==> src/rtl/uart_rx_cfg.sv <==
// uart_rx_cfg: parametrised UART receiver with input synchroniser,
// false-start rejection, runtime parity (none/even/odd) and 1 or 2 stop bits.
// Results are published with a one-clk o_valid strobe. Parity and framing
// errors are flagged alongside the data word and never suppress it.
// Optional build macro UART_RX_MAJORITY_EN: every sample point becomes a
// 2-of-3 vote over the last three ticks leading up to the decision tick.
module uart_rx_cfg #(
  parameter int NB_DATA    = 8,
  parameter int OVERSAMPLE = 16,
  parameter int NB_SYNC    = 2
) (
  input  logic               clk,
  input  logic               i_rst_n,
  input  logic               i_tick,
  input  logic               i_rx,
  input  logic [1:0]         i_parity_mode,
  input  logic               i_stop2,
  output logic [NB_DATA-1:0] o_data,
  output logic               o_valid,
  output logic               o_parity_err,
  output logic               o_frame_err,
  output logic               o_busy
);

  localparam int TW = $clog2(OVERSAMPLE);
  localparam int BW = $clog2(NB_DATA + 1);
  localparam logic [TW-1:0] START_DEC = TW'(OVERSAMPLE / 2 - 1);
  localparam logic [TW-1:0] BIT_DEC   = TW'(OVERSAMPLE - 1);
  localparam logic [BW-1:0] LAST_BIT  = BW'(NB_DATA - 1);

  typedef enum logic [2:0] {
    S_IDLE,
    S_START,
    S_DATA,
    S_PARITY,
    S_STOP
  } state_t;

  state_t             r_state;
  logic [NB_SYNC-1:0] r_sync;
  logic [TW-1:0]      r_tick_cnt;
  logic [BW-1:0]      r_bit_cnt;
  logic [NB_DATA-1:0] r_shift;
  logic [1:0]         r_pmode;
  logic               r_stop2;
  logic               r_par_err;
  logic               r_frm_acc;
  logic [NB_DATA-1:0] r_data;
  logic               r_valid;
  logic               r_par_out;
  logic               r_frm_out;

  logic               w_rx_s;
  logic [TW-1:0]      w_dec_cnt;
  logic               w_dec_point;
  logic               w_bit;
  logic               w_par_en;
  logic               w_frm_now;

  // Bring the asynchronous line into the clk domain; idle level is 1.
  always_ff @(posedge clk or negedge i_rst_n) begin
    if (!i_rst_n) r_sync <= '1;
    else          r_sync <= {r_sync[NB_SYNC-2:0], i_rx};
  end

  assign w_rx_s      = r_sync[NB_SYNC-1];
  // The start check sits half a bit after the edge; every later sample is a
  // whole bit further on, which lands it at the centre of its bit.
  assign w_dec_cnt   = (r_state == S_START) ? START_DEC : BIT_DEC;
  assign w_dec_point = (r_tick_cnt == w_dec_cnt);
  assign w_par_en    = (r_pmode == 2'b01) || (r_pmode == 2'b10);
  assign w_frm_now   = r_frm_acc | ~w_bit;

`ifdef UART_RX_MAJORITY_EN
  logic [1:0] r_vote;

  // Capture the two ticks just before each decision tick for the vote.
  always_ff @(posedge clk or negedge i_rst_n) begin
    if (!i_rst_n) begin
      r_vote <= 2'b11;
    end else if (i_tick && (r_state != S_IDLE)) begin
      if (r_tick_cnt == w_dec_cnt - TW'(2)) r_vote[0] <= w_rx_s;
      if (r_tick_cnt == w_dec_cnt - TW'(1)) r_vote[1] <= w_rx_s;
    end
  end

  assign w_bit = (r_vote[0] & r_vote[1]) | (r_vote[0] & w_rx_s) | (r_vote[1] & w_rx_s);
`else
  assign w_bit = w_rx_s;
`endif

  // Frame FSM: every transition clears the tick counter, so a tick that
  // coincides with a transition is absorbed rather than counted.
  always_ff @(posedge clk or negedge i_rst_n) begin
    if (!i_rst_n) begin
      r_state    <= S_IDLE;
      r_tick_cnt <= '0;
      r_bit_cnt  <= '0;
      r_shift    <= '0;
      r_pmode    <= 2'b00;
      r_stop2    <= 1'b0;
      r_par_err  <= 1'b0;
      r_frm_acc  <= 1'b0;
      r_data     <= '0;
      r_valid    <= 1'b0;
      r_par_out  <= 1'b0;
      r_frm_out  <= 1'b0;
    end else begin
      r_valid <= 1'b0;
      case (r_state)
        S_IDLE: begin
          r_tick_cnt <= '0;
          r_bit_cnt  <= '0;
          if (!w_rx_s) begin
            r_state   <= S_START;
            r_pmode   <= i_parity_mode;
            r_stop2   <= i_stop2;
            r_par_err <= 1'b0;
            r_frm_acc <= 1'b0;
          end
        end
        S_START: begin
          if (i_tick) begin
            if (w_dec_point) begin
              r_tick_cnt <= '0;
              r_bit_cnt  <= '0;
              r_state    <= w_bit ? S_IDLE : S_DATA;
            end else begin
              r_tick_cnt <= r_tick_cnt + TW'(1);
            end
          end
        end
        S_DATA: begin
          if (i_tick) begin
            if (w_dec_point) begin
              r_tick_cnt <= '0;
              r_shift    <= {w_bit, r_shift[NB_DATA-1:1]};
              if (r_bit_cnt == LAST_BIT) begin
                r_bit_cnt <= '0;
                r_state   <= w_par_en ? S_PARITY : S_STOP;
              end else begin
                r_bit_cnt <= r_bit_cnt + BW'(1);
              end
            end else begin
              r_tick_cnt <= r_tick_cnt + TW'(1);
            end
          end
        end
        S_PARITY: begin
          if (i_tick) begin
            if (w_dec_point) begin
              r_tick_cnt <= '0;
              // Even: error when the overall XOR is 1; odd: when it is 0.
              r_par_err  <= (^r_shift) ^ w_bit ^ (r_pmode == 2'b10);
              r_state    <= S_STOP;
            end else begin
              r_tick_cnt <= r_tick_cnt + TW'(1);
            end
          end
        end
        S_STOP: begin
          if (i_tick) begin
            if (w_dec_point) begin
              r_tick_cnt <= '0;
              if (r_stop2 && (r_bit_cnt == '0)) begin
                r_frm_acc <= w_frm_now;
                r_bit_cnt <= BW'(1);
              end else begin
                // Leave at the stop-bit centre so a back-to-back start edge is caught.
                r_bit_cnt <= '0;
                r_state   <= S_IDLE;
                r_valid   <= 1'b1;
                r_data    <= r_shift;
                r_par_out <= r_par_err;
                r_frm_out <= w_frm_now;
              end
            end else begin
              r_tick_cnt <= r_tick_cnt + TW'(1);
            end
          end
        end
        default: begin
          r_state    <= S_IDLE;
          r_tick_cnt <= '0;
        end
      endcase
    end
  end

  assign o_data       = r_data;
  assign o_valid      = r_valid;
  assign o_parity_err = r_par_out;
  assign o_frame_err  = r_frm_out;
  assign o_busy       = (r_state != S_IDLE);

endmodule

==> config.mk <==
export PLATFORM = asap7
export DESIGN_NAME = uart_rx_cfg
export DESIGN_NICKNAME = d
export VERILOG_FILES = /design/src/rtl/uart_rx_cfg.sv
export SDC_FILE = /design/constraint.sdc
export NUM_CORES = 1
export LEC_CHECK = 0
export ABC_AREA = 1
export BUFFER_PORTS_ARGS = -buffer_cell BUFx2_ASAP7_75t_R
export CORE_MARGIN = 1.5
export CORE_UTILIZATION = 30
export CORNER = BC
export DETAILED_ROUTE_END_ITERATION = 12
export GPL_ROUTABILITY_DRIVEN = 0
export PLACE_DENSITY = 0.51
export SYNTH_ARGS = -nofsm -noshare
export SYNTH_HDL_FRONTEND = slang
export SYNTH_SLANG_ARGS = --single-unit
export TNS_END_PERCENT = 30
==> constraint.sdc <==
# times in ps, capacitances in fF
create_clock -name clk -period 360 [get_ports clk]
set_input_delay 54 -clock clk [delete_from_list [all_inputs] [get_ports clk]]
set_output_delay 54 -clock clk [all_outputs]
set_load 1 [all_outputs]
==> flow_summary.ini <==
[pwr]
internal-power_uw = 281
pwr-share-seq = 0.289
powerDensity_mw_per_mm2 = 14300
share_comb_of_total_power = 0.543
swShare = 0.514
power_switching_uw = 297
peakVddDrop_uv = 3770
p_leak_uw = 0.0208
clkPwrFrac = 0.168

[floorplan]
design.die.area_um2 = 192
row_count = 39
die_h_um = 13.9
die_w_um = 13.9
io_pins = 19
initial_utilization = 0.310
coreArea_um2 = 114

[global_route]
grt_pass1_vias = 2047
track_usage = 0.0403
grt_max_degree = 38
grt_first_pass_wirelength_um = 1010
overflow = 0

[timing]
slew-limit-headroom = 0.613
drv_slew = 0
fin_crit_sh = 0.699
tightest_slew_ps = 124
fin_tns_setup_ps = 0
rsz0062_at_grt = false
fmax_ghz = 3.98
hold_violations = 0
fin_skew_ps = 3.04
fin_ws_ps = 108
finalSetupViolCount = 0
min_period_ps = 252

[cts]
cts_tree = built
cts.clk_slew.worst_paths_ps = 19
cts_root_buffer = BUFx4
htreeDepth = 2
ctsResizeCount = 0
clockBufferDepth = 2
postCtsHoldBufs = 0
post-cts-setup-buffers = 0
clk_latency_ps = 43
cts_buffers = 5
cts_sinks = 37

[setup_path]
cp_data_required_time_ps = 389
cp-end-kind = flip-flop
crit_chain = NAND2x1 -> NOR2x1 -> NOR2x1 -> AOI21x1 -> AOI21x1 -> INVx2 -> OAI21x1 -> NAND2x1
slowest_stage = DFFASRHQNx1
critPathLaunchType = flip-flop
max_stage_delay_ps = 68
crit_path_max_fanout = 16
crit_type = flip-flop to flip-flop
arrival_ps = 280

[routing]
via_per_inst = 5.56
drcViolationCount = 0
detail_route.wl_per_cell_um = 1.53
vias = 2140
dr.pass1.iters = 2
wl_um = 589
drtIter0Drc = 31
antenna_left = 0

[logic_synthesis]
synthFlopType = DFFASRHQNx1
synth_cell_type_count = 27
ys_async_sr_fraction = 1.00
ys_warn_count = 1
syn_area_um2 = 35.5
syn_inst = 252
synth_seq_cells = 37
seq_area_frac_synth = 0.395
avgSynthCellArea_um2 = 0.141

[status]
status = complete, no violations

[cells_and_area]
fillers = 588
area_growth_pct = 14.0
mostFrequentLayoutCells = DFFASRHQNx1, TIEHIx1, INVx1
diodes = 0
stdcell_area_um2 = 40.4
final_layout_size_suffix_gt1_frac = 0.274
regArea_um2 = 14.0
layoutNonFillerInstCount = 385
multi_input_area_um2 = 18.5
num-nets-final = 313

[placed_design]
dp_slack_ps = 111
place_area_um2 = 39.7
post-dp-hpwl_um = 462
port_buffers = 18
dp_cells = 377

[job]
drv_cap = 0

[min_path]
worst_hold_path_type = primary input to flip-flop
==> routing by layer <==
metal  wire length, um  GRT usage  vias to the layer above
M4                  30     0.0116                       13
M2                 261     0.0950                     1194
M1                   -          -                      856
M6                   0          0                        0
M3                 282     0.0769                       77
M7                   0          0                        -
M5                  14     0.0140                        0
==> state kept, by name, indices dropped and copies added, names as in the netlist <==
signal and count:
r_stop2 1, o_valid 1, r_frm_acc 1, r_pmode 2, o_data 8, r_state 3, r_sync 2, r_bit_cnt 4
r_shift 8, o_parity_err 1, o_frame_err 1, r_tick_cnt 4, r_par_err 1
==> area by class of cell <==
cell class / count / share of cell area
flip-flops and latches: 37 / 0.347
clock inverters: 2 / 0.00433
well taps: 78 / 0.0563
tie cells: 37 / 0.0400
clock buffers: 6 / 0.0144
multi-input cells: 165 / 0.457
repair buffers: 18 / 0.0325
inverters: 42 / 0.0490
==> cell families after synthesis <==
family	Yosys count	synth area share
XOR/XNOR	10	0.0452
flip-flops	37	0.395
buffers and inverters	49	0.0830
AO/OA/AOI/OAI	39	0.122
other	1	0.00123
AND/OR/NAND/NOR	116	0.353
==> cell usage after synthesis, types with 6 or more instances <==
library cell | instances | area share
NAND2x2 | 9 | 0.037
DFFASRHQNx1 | 37 | 0.40
INVx1 | 34 | 0.042
NAND2x1 | 29 | 0.072
OAI21x1 | 16 | 0.053
XOR2x2 | 10 | 0.045
OA21x2 | 9 | 0.026
NOR2x1 | 24 | 0.059
NOR2x2 | 19 | 0.078
NAND3x1 | 8 | 0.036
INVx2 | 6 | 0.0099
AND3x1 | 22 | 0.054
AO21x1 | 6 | 0.015
==> critical path, delay by kind of cell (launching register included) <==
kind	cells	cell delay (ps)
flops	1	68
simple gates	4	99
compound gates	3	51
buf+inv	1	17
==> power groups by stage <==
stage                     combinational (uW)  clock [uW]  sequential, uW
after floorplan                          305           0             156
after global placement                   314           0             171
after detailed placement                 315           0             171
after CTS                                316        99.9             167
after global routing                     333         104             169
final                                    314        97.0             167
==> per-stage QoR <==
| step | hold slack [ps] | power [uW] | utilization |
|---|---|---|---|
| 2_1_floorplan | 28.2 | 462 | - |
| 3_3_place_gp | 31.6 | 485 | 0.347 |
| 3_5_place_dp | 32.2 | 486 | 0.347 |
| 4_1_cts | 7.08 | 583 | 0.354 |
| 5_1_grt | 5.56 | 606 | 0.354 |
| 6_report | 7.89 | 578 | 0.354 |
==> worst paths after layout <==
| check | end | slack [ps] | startpoint | cells after the start |
|---|---|---|---|---|
| min | r_sync[0]$_DFF_PN1_ | 8 | i_rx | 1 |
| max | r_bit_cnt[2]$_DFFE_PN0P_ | 108 | r_state[2]$_DFFE_PN0P_ | 8 |
| max in group asynchronous | r_sync[1]$_DFF_PN1_ | 283 | i_rst_n | 1 |
| max reg2reg | r_bit_cnt[2]$_DFFE_PN0P_ | 108 | r_state[2]$_DFFE_PN0P_ | 8 |
| min in group asynchronous | r_shift[5]$_DFFE_PN0P_ | 31 | i_rst_n | 1 |
| min reg2reg | r_sync[1]$_DFF_PN1_ | 32 | r_sync[0]$_DFF_PN1_ | 1 |
Power figures use the tool's default switching activity.
